## src/rtl/e_output_arbiter.sv

```systemverilog
// -----------------------------------------------------------------------------
// e_output_arbiter
//
// Per-output-port wormhole arbiter for the router arbiter stage. Every input
// buffer carries a 3-bit next-hop address. This instance serves output PORT_ID.
// While idle it picks one requesting input round-robin. It then locks the
// output to that input until the tail flit has been transferred. Priority then
// rotates to the input after the one just served.
//
// Parameters
//   NUM_IN   number of competing input buffers (2..8)
//   PORT_ID  output-port address served by this instance
//   CNT_W    width of the optional forwarded-packet counter
//
// Ports
//   clk            rising-edge clock
//   reset          asynchronous, active-low reset
//   ib_empty_i     per-input buffer empty flag
//   ib_tail_i      per-input "head flit is a tail" flag
//   nhr_address_i  per-input next-hop address, input i at [3i+2:3i]
//   ob_full_i      downstream output buffer full (stalls transfers)
//   grant_o        registered one-hot grant, zero when idle
//   ib_read_o      combinational pop strobe towards the input buffers
//   ob_write_o     combinational push strobe towards the output buffer
//   busy_o         registered, high while the output is locked to an input
//   pkt_count_o    tail transfers seen, modulo 2^CNT_W
//                  (only when ARB_PKT_CNT_EN is defined)
//
// Build option
//   ARB_PKT_CNT_EN  when defined, adds pkt_count_o and its counter
// -----------------------------------------------------------------------------
module e_output_arbiter #(
  parameter int         NUM_IN  = 5,
  parameter logic [2:0] PORT_ID = 3'b000,
  parameter int         CNT_W   = 16
) (
  input  logic                clk,
  input  logic                reset,
  input  logic [NUM_IN-1:0]   ib_empty_i,
  input  logic [NUM_IN-1:0]   ib_tail_i,
  input  logic [3*NUM_IN-1:0] nhr_address_i,
  input  logic                ob_full_i,
  output logic [NUM_IN-1:0]   grant_o,
  output logic [NUM_IN-1:0]   ib_read_o,
  output logic                ob_write_o,
  output logic                busy_o
`ifdef ARB_PKT_CNT_EN
  ,
  output logic [CNT_W-1:0]    pkt_count_o
`endif
);

  localparam int               PTR_W = $clog2(NUM_IN);
  localparam logic [PTR_W-1:0] LAST  = PTR_W'(NUM_IN - 1);

  typedef enum logic {
    IDLE   = 1'b0,
    LOCKED = 1'b1
  } state_t;

  state_t            state;
  state_t            state_nxt;
  logic [PTR_W-1:0]  rr_ptr;
  logic [PTR_W-1:0]  rr_ptr_nxt;
  logic [PTR_W-1:0]  owner;
  logic [PTR_W-1:0]  owner_nxt;
  logic [NUM_IN-1:0] grant_nxt;
  logic [NUM_IN-1:0] req;
  logic              sel_vld;
  logic [PTR_W-1:0]  sel_idx;
  logic              xfer;
  logic              tail_xfer;

  // The first requester found when scanning circularly from ptr.
  // The MSB of the result flags that some input was requesting.
  function automatic logic [PTR_W:0] rr_pick(input logic [NUM_IN-1:0] r,
                                             input logic [PTR_W-1:0]  ptr);
    logic             found;
    logic [PTR_W-1:0] idx;
    int               cand;
    found = 1'b0;
    idx   = '0;
    for (int k = 0; k < NUM_IN; k++) begin
      cand = (int'(ptr) + k) % NUM_IN;
      if (!found && r[cand]) begin
        found = 1'b1;
        idx   = PTR_W'(cand);
      end
    end
    return {found, idx};
  endfunction

  // Request decode: an input competes only if it holds a flit bound for us.
  always_comb begin
    req = '0;
    for (int i = 0; i < NUM_IN; i++) begin
      req[i] = !ib_empty_i[i] && (nhr_address_i[3*i +: 3] == PORT_ID);
    end
  end

  assign {sel_vld, sel_idx} = rr_pick(req, rr_ptr);

  // While locked, only the owner's empty/tail flags matter. The grant is
  // one-hot, so masking with it selects the owner without an index mux.
  // Requests and next-hop changes are ignored while locked.
  assign xfer       = (state == LOCKED) && |(grant_o & ~ib_empty_i) && !ob_full_i;
  assign tail_xfer  = xfer && |(grant_o & ib_tail_i);
  assign ib_read_o  = xfer ? grant_o : '0;
  assign ob_write_o = xfer;
  assign busy_o     = (state == LOCKED);

  always_comb begin
    state_nxt  = state;
    grant_nxt  = grant_o;
    owner_nxt  = owner;
    rr_ptr_nxt = rr_ptr;
    case (state)
      IDLE: begin
        if (sel_vld) begin
          state_nxt = LOCKED;
          owner_nxt = sel_idx;
          grant_nxt = NUM_IN'(1) << sel_idx;
        end
      end
      LOCKED: begin
        // Release only after the tail actually moves. A stall on an empty
        // buffer or a full output holds the lock.
        if (tail_xfer) begin
          state_nxt  = IDLE;
          grant_nxt  = '0;
          rr_ptr_nxt = (owner == LAST) ? '0 : owner + 1'b1;
        end
      end
      default: begin
        state_nxt = IDLE;
        grant_nxt = '0;
      end
    endcase
  end

  always_ff @(posedge clk or negedge reset) begin
    if (!reset) begin
      state   <= IDLE;
      rr_ptr  <= '0;
      owner   <= '0;
      grant_o <= '0;
    end else begin
      state   <= state_nxt;
      rr_ptr  <= rr_ptr_nxt;
      owner   <= owner_nxt;
      grant_o <= grant_nxt;
    end
  end

`ifdef ARB_PKT_CNT_EN
  always_ff @(posedge clk or negedge reset) begin
    if (!reset) begin
      pkt_count_o <= '0;
    end else if (tail_xfer) begin
      pkt_count_o <= pkt_count_o + 1'b1;
    end
  end
`endif

  a_grant_onehot : assert property (@(posedge clk) disable iff (!reset)
    $onehot0(grant_o));

  a_idle_quiet : assert property (@(posedge clk) disable iff (!reset)
    (state == IDLE) |-> (ib_read_o == '0 && !ob_write_o));

  a_busy_grant : assert property (@(posedge clk) disable iff (!reset)
    busy_o == (grant_o != '0));

endmodule

```

## config.mk

```make
export PLATFORM = asap7
export DESIGN_NAME = e_output_arbiter
export DESIGN_NICKNAME = d
export VERILOG_FILES = /design/src/rtl/e_output_arbiter.sv
export SDC_FILE = /design/constraint.sdc
export NUM_CORES = 1
export LEC_CHECK = 0
export BUFFER_PORTS_ARGS = -buffer_cell BUFx2_ASAP7_75t_R
export CAP_MARGIN = 20
export CORE_AREA = 1 1 8.3 8.5
export CORNER = BC
export DETAILED_ROUTE_END_ITERATION = 8
export DIE_AREA = 0 0 9.3 9.5
export PLACE_DENSITY = 0.65
export SLEW_MARGIN = 20
export SYNTH_ARGS = -nofsm -noshare
export SYNTH_HDL_FRONTEND = slang
export SYNTH_SLANG_ARGS = --single-unit
```

## constraint.sdc

```tcl
# times in ps, capacitances in fF
create_clock -name clk -period 700 [get_ports clk]
set_input_delay 105 -clock clk [delete_from_list [all_inputs] [get_ports clk]]
set_output_delay 105 -clock clk [all_outputs]
set_load 1 [all_outputs]
```

Word-level counts from Yosys, hierarchy flattened. Index checks and enable logic that the tools add are counted.

Bits in registers: 12. Bits of input ports: 28. Output and inout bits: 12. Logic and storage cells: 92.

$add $sub $neg: 5. Divide/modulo/power cells: 5. Order comparisons: 5. Equal/unequal tests: 3. Shift operators: 1. Muxes and demuxes: 33. Bitwise gates (word level): 4. Reductions and logical operators: 32.

Operator list (count): $lt 32x5->1 const B (5); $mod 32x4->32 const B (4); $mod 4x4->32 const B (1); $mux 3 (6); $mux 1 (17); $bmux 1 s3 (5); $logic_not 3->1 (5); $mux 5 (3); $logic_and 1x1->1 (12); $and 5x5->5 (2); $logic_not 1->1 (10); $pmux 5 s2 (1); $reduce_or 5->1 (2); $add 3x2->4 const B (2); $reduce_and 2->1 (3); $not 5->5 (1); $shl 1x3->5 const A (1); $add 3x1->4 const B (1); $add 3x3->4 const B (1); $add 3x1->3 const B (1); $eq 3x3->1 const B (1); $ne 2x1->1 const B (1); $ne 2x2->1 const B (1); $pmux 1 s2 (1); $not 1->1 (1).

Logic depth before layout (Yosys ltp). Gate-level depths: netlist (run 1).

Word-level depth: 21. Gate-level depth with buffers: 11. Gate-level depth less buffers: 8.

Worst setup path before layout (run 1). No wires, ideal clock.

Kind: input -> register. Start: input port nhr_address_i[2]. End: register grant_o[0]. Setup time: 14.9 ps. Arrival time: 308.6 ps. Required time: 685.1 ps. Setup slack: 376.5 ps. Stages on the path: 9. Path buffers: 1. Cells stage by stage: OR4x1 > BUFx2 > AO211x2 > OA211x2 > AND2x2 > AND4x2 > NAND3x1 > AND4x1 > AO33x2.

Word-level cells in the longest chain between the ends: 21. Elaborated cells between the ends (all ways): 40. Classes of those cells: eq/ne: 1; shift: 1; mux: 27; reduce/logical: 11.

Ends and longest elaborated chain: from (decl) (line 41) `input logic [3*NUM_IN-1:0] nhr_address_i,`; $logic_not 3->1 * (line 97) `req[i] = !ib_empty_i[i] && (nhr_address_i[3*i +: 3] == PORT_ID);`; $logic_and 1x1->1 * (line 97); $bmux 1 s3 (line 85) `if (!found && r[cand]) begin`; $mux 1 (not written as such) (2 in series) (line 85); $mux 1 (line 85); $logic_not 1->1 (line 85); $logic_and 1x1->1 (line 85); $mux 1 (line 85); [... 4 more ...]; $logic_and 1x1->1 (line 85); $mux 1 (line 85); $logic_not 1->1 (line 85); $logic_and 1x1->1 (line 85); $mux 3 (line 85); $shl 1x3->5 (line 122) `grant_nxt = NUM_IN'(1) << sel_idx;`; $mux 5 (line 119) `if (sel_vld) begin`; $pmux 5 s2 (line 117) `case (state)`; to (signal assigned) (line 151) `grant_o <= grant_nxt;`; to (decl) (line 43) `output logic [NUM_IN-1:0] grant_o,`.

Mark *: on every way between the ends. The rest lies on a longest branch, timed or not. The select of a mux whose other input is x is not followed. A chain may end at the register's enable or synchronous reset.

Final worst setup path (run 1).
Start: register rr_ptr[0]. End: register owner[1].

Word-level cells in the longest chain between the ends: 18. Elaborated cells between the ends (all ways): 43. Classes of those cells: add/sub: 4; div: 5; mux: 25; reduce/logical: 9.

Ends and longest elaborated chain: from (decl) (line 63) `logic [PTR_W-1:0] rr_ptr;`; from (signal assigned) (line 149) `rr_ptr <= rr_ptr_nxt;`; parallel branches: the longest is 18 deep, another holds $mod 32x4->32; to (signal assigned) (line 150) `owner <= owner_nxt;`; to (decl) (line 65) `logic [PTR_W-1:0] owner;`.

Parallel ways; which one is timed is not known. The select of a mux whose other input is x is not followed.

==> results.py, run 1 <==
metrics = {
    "final_layout": {
        "diodes": 0,
        "drive_gt1_share_pct": 42.6,
        "final_cell_mix": "42 x BUFx2, 13 x INVx1, 13 x AND2x2",
        "fin_nets": 245,
        "layout_commonest_cell": "BUFx2",
        "synthToLayoutAreaGrowth_pct": 18.9,
    },
    "pwr": {
        "power_density_nw_per_um2": 13000,
        "p_switching_w": 0.000168,
        "ir_drop_mv": 1.99,
        "clockPowerShare_pct": 6.3,
        "p_leak_nw": 13.9,
        "total_power_w": 0.000337,
        "internal_power_w": 0.000169,
        "swShare_pct": 49.8,
        "sequentialPowerShare_pct": 21.7,
        "p_comb_share_pct": 72.0,
    },
    "floorplanning": {
        "start_util_pct": 41.3,
        "core_um2": 52.8,
        "num_io_pins": 40,
        "dieArea_um2": 88.4,
        "die_h_um": 9.50,
        "num_rows": 27,
        "die_x_um": 9.30,
    },
    "drt": {
        "via_per_inst": 7.20,
        "drc": 0,
        "postRouteAntennaNets": 0,
        "drt-total-wl_um": 523,
        "drt-initial-drc-count": 45,
        "num_vias": 1943,
        "wl_per_cell_um": 1.94,
        "first_pass_iters": 3,
    },
    "sta": {
        "finalCriticalPeriod_ps": 355,
        "holdWs_ps": 47.3,
        "tightest_slew_ps": 134,
        "finalCritPeriodShare_pct": 50.7,
        "max_freq_mhz": 2820,
        "skew_ps": 1.84,
        "final_hold_viol_count": 0,
        "rsz0062_at_grt": "no",
        "relSlewSlack_pct": 58.0,
        "tns_ps": 0,
        "setup_viol": 0,
        "drv_slew": 0,
    },
    "clock_network": {
        "ctsHtreeMaxLevel": 1,
        "holdBufCountCts": 0,
        "cts_resized": 0,
        "cts_sinks": 12,
        "cts_buffers": 3,
        "post-cts-setup-buffer-count": 0,
        "cts_tree": "built",
        "cts-root-buf": "BUFx2",
        "clk_pin_slew_worst_paths_ps": 17,
        "cts_buffer_depth": 2,
        "clock_latency_ps": 31,
    },
    "place": {
        "routabilityCongestion": 0.551,
        "numPortBuffers": 39,
        "dp_hpwl_um": 413,
    },
    "global_route": {
        "grt.total_usage_pct": 7.24,
        "grt_max_degree": 23,
        "gr-total-overflow": 0,
        "grt_pass1_wl_um": 833,
        "grt_pass1_vias": 1845,
    },
    "synth": {
        "yosys_register_bits": 12,
        "ys_warn_count": 1,
        "synthArstFlopShare_pct": 100,
        "ys_types": 43,
        "synthFlopType": "DFFASRHQNx1",
        "syn_inst": 172,
        "yosysSeqAreaShare_pct": 20.9,
        "synth_area_um2": 21.8,
        "syn_area_per_cell_um2": 0.127,
    },
    "worst_hold_path": {
        "hp-class": "flop to flop",
    },
    "worst_setup_path": {
        "reg2reg_from": "rr_ptr[0]",
        "cp_num_buf_inv": 1,
        "critPathRequiredTime_ps": 718,
        "critPathSlowestCell": "DFFASRHQNx1",
        "cp_data_arrival_time_ps": 373,
        "r2r_cells": 8,
        "crit_family": "compound AO/OA/AOI/OAI gates",
        "r2r_end": "owner[1]",
        "cp.depth": 8,
        "crit_type": "flop to flop",
        "slowest_delay_ps": 92,
        "crit_chain": "INVx1 > OA21x2 > AO221x1 > AO21x1 > AND4x1 > AO21x1 > OR3x1 > OA21x2",
        "crit_start": "rr_ptr[0]",
        "critPathMaxFanout": 22,
        "r2r_slack_ps": 345,
        "crit_path_end_kind": "flop",
        "endpoint": "owner[1]",
        "cp-start-kind": "flop",
    },
    "flow_run": {
        "cap_violations": 0,
    },
    "outcome": {
        "status": "completed",
    },
}
[flip-flops by register name (all words and copies together), names as in the netlist]
signal   count
busy_o       1
grant_o      5
owner        3
rr_ptr       3
[cell type report]
cell class	instances	area (µm²)
tie cells	12	0.525
fillers	308	26.9
multi-input cells	135	15.3
inverters	14	0.671
clock buffers	4	0.394
repair buffers	39	2.84
well taps	54	1.57
flip-flops and latches	12	4.55
[through the flow]
step | util [%] | instance area [µm²] | worst slack, ps | cells
global placement | 48.3 | 25.5 | 351 | 266
detailed placement | 48.3 | 25.5 | 349 | 266
floorplan | - | 22.3 | 376 | 183
global route | 49.1 | 25.9 | 337 | 270
finish | 49.1 | 25.9 | 345 | 270
CTS | 49.1 | 25.9 | 351 | 270
[routing by layer]
metal | wire (µm) | vias up | GRT usage (%)
M1 | - | 735 | -
M2 | 197 | 1032 | 16.5
M3 | 255 | 141 | 15.3
M4 | 46 | 35 | 1.29
M5 | 23 | 0 | 1.72
M6 | 0 | 0 | 0
M7 | 0 | - | 0
[worst min-delay path by stage]
| stage | from | endpoint | slack, ps | cells past startpoint |
|---|---|---|---|---|
| 6_report | grant_o[1] | grant_o[1] | 47 | 1 |
| 5_1_grt | grant_o[1] | grant_o[1] | 49 | 1 |
| 4_1_cts | grant_o[1] | grant_o[1] | 47 | 1 |
| 3_5_place_dp | grant_o[1] | grant_o[1] | 47 | 1 |
| 3_3_place_gp | grant_o[1] | grant_o[1] | 47 | 1 |
| 2_1_floorplan | grant_o[3] | grant_o[3] | 43 | 1 |
[worst register-to-register path: cells and delay by family, from the launching register on]
kind | cells | stage delay (ps)
AO/OA/AOI/OAI | 5 | 132
buffers and inverters | 1 | 63
flip-flops | 1 | 92
AND/OR/NAND/NOR | 2 | 56
[power groups by stage]
stage | clock network [W] | logic, W | registers (W)
global placement | 0 | 0.000240 | 0.0000737
floorplan | 0 | 0.000244 | 0.0000546
finish | 0.0000211 | 0.000243 | 0.0000733
global route | 0.0000221 | 0.000252 | 0.0000750
detailed placement | 0 | 0.000240 | 0.0000740
CTS | 0.0000212 | 0.000242 | 0.0000732
[logic make-up after synthesis]
kind of cell	synth area share [%]
adders and majority gates	1.20
DFF	20.9
buffers and inverters	8.50
xor gates and xnor gates	2.21
other	0.201
AOI/OAI and AO/OA	36.0
and+or+nand+nor	31.0
[synth_stat cells, types with 2 or more instances]
master / instances / area, µm²
OR4x1: 9 / 0.919
BUFx6f: 2 / 0.292
OAI22x1: 3 / 0.437
AO221x1: 5 / 0.729
AO32x1: 4 / 0.467
NOR3x1: 3 / 0.481
NAND2x1: 7 / 0.612
AND4x2: 2 / 0.233
AND4x1: 2 / 0.204
OR3x1: 6 / 0.525
NOR2x1: 10 / 0.875
OR5x1: 2 / 0.233
DFFASRHQNx1: 12 / 4.55
OR2x2: 6 / 0.525
AO21x1: 9 / 0.787
AOI211x1: 3 / 0.525
AOI221x1: 3 / 0.612
MAJx2: 2 / 0.262
AND2x2: 13 / 1.14
XOR2x2: 2 / 0.321
OA21x2: 9 / 0.919
AND5x1: 2 / 0.233
AND3x1: 7 / 0.612
AOI21x1: 6 / 0.700
OA211x2: 6 / 0.700
INVx1: 13 / 0.569
BUFx2: 5 / 0.365
OAI21x1: 4 / 0.467
Power figures use the tool's default switching activity.
==> inputs of run 2 (changes only) <==
- clock period: 700 -> 346 ps (I/O delays scaled with it)
==> run 2 against run 1 <==
Effect of this change: sequential power rose by 56%; critical path depth up 1; worst setup slack lost 310 ps; die area is the same; non-clock buffer count is 4 higher; register-to-register slack got worse by 310 ps; wire length decreased by 0.19%; sequential share of layout area is 0.23 points lower; global-route usage rose by 0.090 points; cell area up 1.4%; final cell count rose by 1.5%; clock skew decreased by 0.092 ps; critical endpoint unchanged.
==> results.py, run 2 (synthesized netlist as in run 1, its figures left out) <==
metrics = {
    "worst_hold_path": {
        "hp-class": "input pin to asynchronous set/reset pin",
    },
    "flow_run": {
        "cap_violations": 0,
    },
    "clock_network": {
        "cts_sinks": 12,
        "post-cts-setup-buffer-count": 0,
        "holdBufCountCts": 0,
        "cts-root-buf": "BUFx2",
        "clk_pin_slew_worst_paths_ps": 17,
        "ctsHtreeMaxLevel": 1,
        "cts_tree": "built",
        "clock_latency_ps": 30,
        "cts_buffers": 3,
        "cts_buffer_depth": 2,
        "cts_resized": 0,
    },
    "drt": {
        "wl_m3_um": 249,
        "m4WireLength_um": 46,
        "postRouteAntennaNets": 0,
        "num_vias": 1990,
        "drt-initial-drc-count": 36,
        "wl_m2_um": 199,
        "drc": 0,
        "first_pass_iters": 4,
        "drt-total-wl_um": 522,
        "highest_layer": "M5",
        "wl_per_cell_um": 1.91,
        "via_per_inst": 7.26,
    },
    "final_layout": {
        "diodes": 0,
        "fin_nets": 249,
        "top_register": "grant_o",
        "synthToLayoutAreaGrowth_pct": 20.5,
        "seq_area_um2": 4.55,
        "largestRegisters": "grant_o: 5 flops, owner: 3 flops, rr_ptr: 3 flops",
        "fin_cells": 274,
        "fillers": 276,
        "largest_register_ffs": 5,
        "final_cell_mix": "42 x BUFx2, 13 x INVx1, 13 x AND2x2",
        "layout_commonest_cell": "BUFx2",
        "multi_input_area_um2": 15.3,
        "drive_gt1_share_pct": 43.6,
    },
    "sta": {
        "rsz0062_at_grt": "no",
        "skew_ps": 1.75,
        "tightest_slew_ps": 66.3,
        "setup_viol": 0,
        "finalCriticalPeriod_ps": 309,
        "relSlewSlack_pct": 79.3,
        "drv_slew": 0,
        "max_freq_mhz": 3240,
        "setup_slack_ps": 37.0,
        "final_hold_viol_count": 0,
        "tns_ps": 0,
        "finalCritPeriodShare_pct": 89.3,
    },
    "floorplanning": {
        "core_um2": 52.8,
        "die_x_um": 9.30,
        "die_h_um": 9.50,
        "num_rows": 27,
        "start_util_pct": 41.3,
        "num_io_pins": 40,
        "dieArea_um2": 88.4,
    },
    "outcome": {
        "status": "completed",
    },
    "place": {
        "place_inst": 270,
        "numPortBuffers": 39,
        "routabilityCongestion": 0.548,
        "post-place-ws_ps": 46.8,
        "dp_hpwl_um": 405,
    },
    "worst_setup_path": {
        "crit_path_end_kind": "flop",
        "cp_data_arrival_time_ps": 328,
        "critPathSlowestCell": "DFFASRHQNx1",
        "cp-start-kind": "flop",
        "slowest_delay_ps": 40,
        "crit_chain": "BUFx3 > INVx1 > OA21x2 > AO221x1 > AO21x1 > AND4x1 > AO21x1 > OR3x1 > OA21x2",
        "critPathRequiredTime_ps": 365,
        "crit_type": "flop to flop",
        "r2r_slack_ps": 37,
        "critPathMaxFanout": 22,
    },
    "pwr": {
        "ir_drop_mv": 4.48,
        "power_density_nw_per_um2": 26300,
        "p_leak_nw": 14.2,
    },
    "global_route": {
        "grt_max_degree": 23,
        "grt.total_usage_pct": 7.33,
        "gr-total-overflow": 0,
        "grt_pass1_vias": 1817,
        "grt_pass1_wl_um": 847,
    },
}
run 2: cell type report:
type	instances	share of cell area (%)
tie cells	12	2.00
clock buffers	4	1.50
repair buffers	43	12.2
flip-flops and latches	12	17.3
well taps	54	6.00
multi-input cells	135	58.4
inverters	14	2.56
run 2: worst max-delay path, delay by kind of cell, from the launching register on:
kind	cells	cell delay (ps)
and+or+nand+nor	2	54
buffers and inverters	2	67
DFF	1	40
AOI/OAI and AO/OA	5	128
run 2: stage by stage:
stage | total power (W) | instance area (µm²) | hold WS [ps] | util [%]
6_report | 0.000689 | 26.2 | 21.5 | 49.8
5_1_grt | 0.000714 | 26.2 | 22.2 | 49.8
4_1_cts | 0.000686 | 26.2 | 21.6 | 49.8
3_5_place_dp | 0.000641 | 25.9 | 46.5 | 49.0
3_3_place_gp | 0.000643 | 25.9 | 47.8 | 49.0
2_1_floorplan | 0.000604 | 22.3 | 35.0 | -
run 2: layer usage:
| metal | GRT usage [%] | up-vias |
|---|---|---|
| M7 | 0 | - |
| M6 | 0 | 0 |
| M5 | 2.35 | 0 |
| M4 | 1.10 | 33 |
| M3 | 14.8 | 138 |
| M2 | 17.1 | 1076 |
| M1 | - | 743 |
run 2: report_power, final:
part	internal (W)	switching (W)	total, W
logic	0.000239	0.000294	0.000533
clock network	0.0000246	0.0000179	0.0000424
registers	0.0000848	0.0000289	0.000114
total	0.000348	0.000341	0.000689
run 2: final timing paths:
check,startpoint,end,cells after the start
setup / recovery,rr_ptr[0],owner[1],9
max in group asynchronous,reset,rr_ptr[0],1
min in group clk,grant_o[1],grant_o[1],1
hold reg to reg,grant_o[1],grant_o[1],1
hold / removal,reset,grant_o[1],1
setup reg to reg,rr_ptr[0],owner[1],9
==> inputs of run 3 (changes only) <==
--- a/config.mk
+++ b/config.mk
@@ -14,2 +14,3 @@
 export PLACE_DENSITY = 0.65
+export RECOVER_POWER = 50
 export SLEW_MARGIN = 20
==> constraint.sdc (replaced) <==
# times in ps, capacitances in fF
create_clock -name clk -period 346 [get_ports clk]
set_input_delay 34.6 -clock clk [delete_from_list [all_inputs] [get_ports clk]]
set_output_delay 34.6 -clock clk [all_outputs]
set_load 1 [all_outputs]
==> run 3 against run 2 <==
Effect of this change: clock skew increased by 0.20 ps; global-route usage rose by 0.065 points; count of clock-buffer cells in the layout unchanged; hold slack worse by 17 ps; non-clock buffer count grew 1; first-iteration DRC count is 120% higher; die area unchanged; sequential cell count unchanged; utilization rose by 0.17 points; largest cell class unchanged; wire length is 2.7% higher; critical path depth did not move; combinational power is 0.8% lower.
==> results.py, run 3 (synthesized netlist as in run 1, its figures left out) <==
metrics = {
    "worst_setup_path": {
        "crit_type": "flop to flop",
        "cp_num_buf_inv": 1,
        "crit_top_cell": "AND2x2",
        "crit_start": "rr_ptr[0]",
        "crit_family": "compound AO/OA/AOI/OAI gates",
        "slowest_delay_ps": 56,
        "critPathSlowestCell": "DFFASRHQNx1",
        "crit_chain": "BUFx3 > AND2x2 > AND2x2 > AOI211x1 > AOI22x1 > AND4x1 > AO21x1 > OR3x1 > OA21x2",
        "cp_data_arrival_time_ps": 316,
        "r2r_end": "owner[1]",
        "critPathRequiredTime_ps": 365,
        "endpoint": "owner[1]",
        "r2r_cells": 9,
        "cp.depth": 9,
        "r2r_slack_ps": 49,
        "crit_path_end_kind": "flop",
        "reg2reg_from": "rr_ptr[0]",
        "critPathMaxFanout": 11,
        "cp-start-kind": "flop",
    },
    "clock_network": {
        "cts_sinks": 12,
        "cts_buffers": 3,
        "cts_tree": "built",
        "cts-root-buf": "BUFx2",
        "post-cts-setup-buffer-count": 0,
        "clk_pin_slew_worst_paths_ps": 17,
        "clock_latency_ps": 31,
        "ctsHtreeMaxLevel": 1,
        "cts_buffer_depth": 2,
        "holdBufCountCts": 0,
        "cts_resized": 0,
    },
    "floorplanning": {
        "start_util_pct": 41.3,
        "die_x_um": 9.30,
        "dieArea_um2": 88.4,
        "num_rows": 27,
        "num_io_pins": 40,
        "die_h_um": 9.50,
        "core_um2": 52.8,
    },
    "drt": {
        "drt-initial-drc-count": 78,
        "postRouteAntennaNets": 0,
        "via_per_inst": 7.12,
        "num_vias": 1959,
        "wl_per_cell_um": 1.95,
        "drc": 0,
        "drt-total-wl_um": 536,
        "first_pass_iters": 4,
    },
    "final_layout": {
        "largest_register_ffs": 5,
        "synthToLayoutAreaGrowth_pct": 20.9,
        "top_register": "grant_o",
        "fin_cells": 275,
        "final_area_um2": 26.3,
        "drive_gt1_share_pct": 43.9,
        "seq_area_um2": 4.55,
        "multi_input_area_um2": 15.3,
        "layout_commonest_cell": "BUFx2",
        "diodes": 0,
        "fillers": 285,
        "largestRegisters": "grant_o: 5 flops, owner: 3 flops, rr_ptr: 3 flops",
        "final_cell_mix": "42 x BUFx2, 13 x INVx1, 13 x AND2x2",
        "fin_nets": 250,
    },
    "worst_hold_path": {
        "hp-class": "input pin to asynchronous set/reset pin",
    },
    "pwr": {
        "total_power_w": 0.000694,
        "ir_drop_mv": 4.51,
        "power_density_nw_per_um2": 26400,
        "p_leak_nw": 14.3,
    },
    "sta": {
        "holdWs_ps": 4.20,
        "relSlewSlack_pct": 81.8,
        "max_freq_mhz": 3370,
        "final_hold_viol_count": 0,
        "tightest_slew_ps": 58.4,
        "skew_ps": 1.94,
        "drv_slew": 0,
        "rsz0062_at_grt": "no",
        "setup_viol": 0,
        "tns_ps": 0,
        "finalCriticalPeriod_ps": 297,
        "finalCritPeriodShare_pct": 85.7,
    },
    "place": {
        "routabilityCongestion": 0.570,
        "place_inst": 271,
        "dp_hpwl_um": 427,
        "placed_area_um2": 25.9,
        "numPortBuffers": 39,
    },
    "global_route": {
        "gr-total-overflow": 0,
        "grt.total_usage_pct": 7.39,
        "grt_max_degree": 14,
        "grt_pass1_wl_um": 839,
        "grt_pass1_vias": 1813,
    },
    "flow_run": {
        "cap_violations": 0,
    },
    "outcome": {
        "status": "completed",
    },
}
## run 3: worst register-to-register path, stage by stage (launching register included)
cell and delay [ps]:
DFFASRHQNx1 56, BUFx3 29, AND2x2 20, AND2x2 21
AOI211x1 21, AOI22x1 27, AND4x1 36, AO21x1 37
OR3x1 22, OA21x2 17
## run 3: how the worst min path moves through the flow
stage / start / to / slack (ps) / cells past startpoint
after floorplan: reset / busy_o / 18 / 0
after global placement: reset / grant_o[1] / 39 / 1
after detailed placement: reset / grant_o[1] / 39 / 1
after CTS: reset / grant_o[1] / 3 / 1
after global routing: reset / grant_o[1] / 3 / 1
final: reset / owner[2] / 4 / 1
## run 3: metrics by stage
| stage | setup slack (ps) | util [%] |
|---|---|---|
| after detailed placement | 55.1 | 49.2 |
| final | 49.5 | 49.9 |
| after CTS | 53.2 | 49.9 |
| after global placement | 56.8 | 49.2 |
| after global routing | 44.5 | 49.9 |
| after floorplan | 80.8 | - |
## run 3: power breakdown
part | switching, W | internal (W) | leakage [nW]
registers | 0.0000377 | 0.0000848 | 1.37
logic | 0.000287 | 0.000241 | 12.7
clock network | 0.0000182 | 0.0000246 | 0.283
total | 0.000343 | 0.000351 | 14.3
## run 3: cell type report
type / instances / area share (%)
multi-input combinational: 135 / 58.3
inverter: 14 / 2.55
tap: 54 / 5.98
clock buffer: 4 / 1.50
sequential: 12 / 17.3
timing repair buffer: 44 / 12.5
tie: 12 / 1.99
## run 3: metal layers
layer	global-route usage, %	up-vias	wire length (µm)
M7	0	-	0
M6	0	0	0
M5	2.16	0	23
M4	1.33	32	44
M3	15.8	134	261
M2	16.3	1048	206
M1	-	745	-
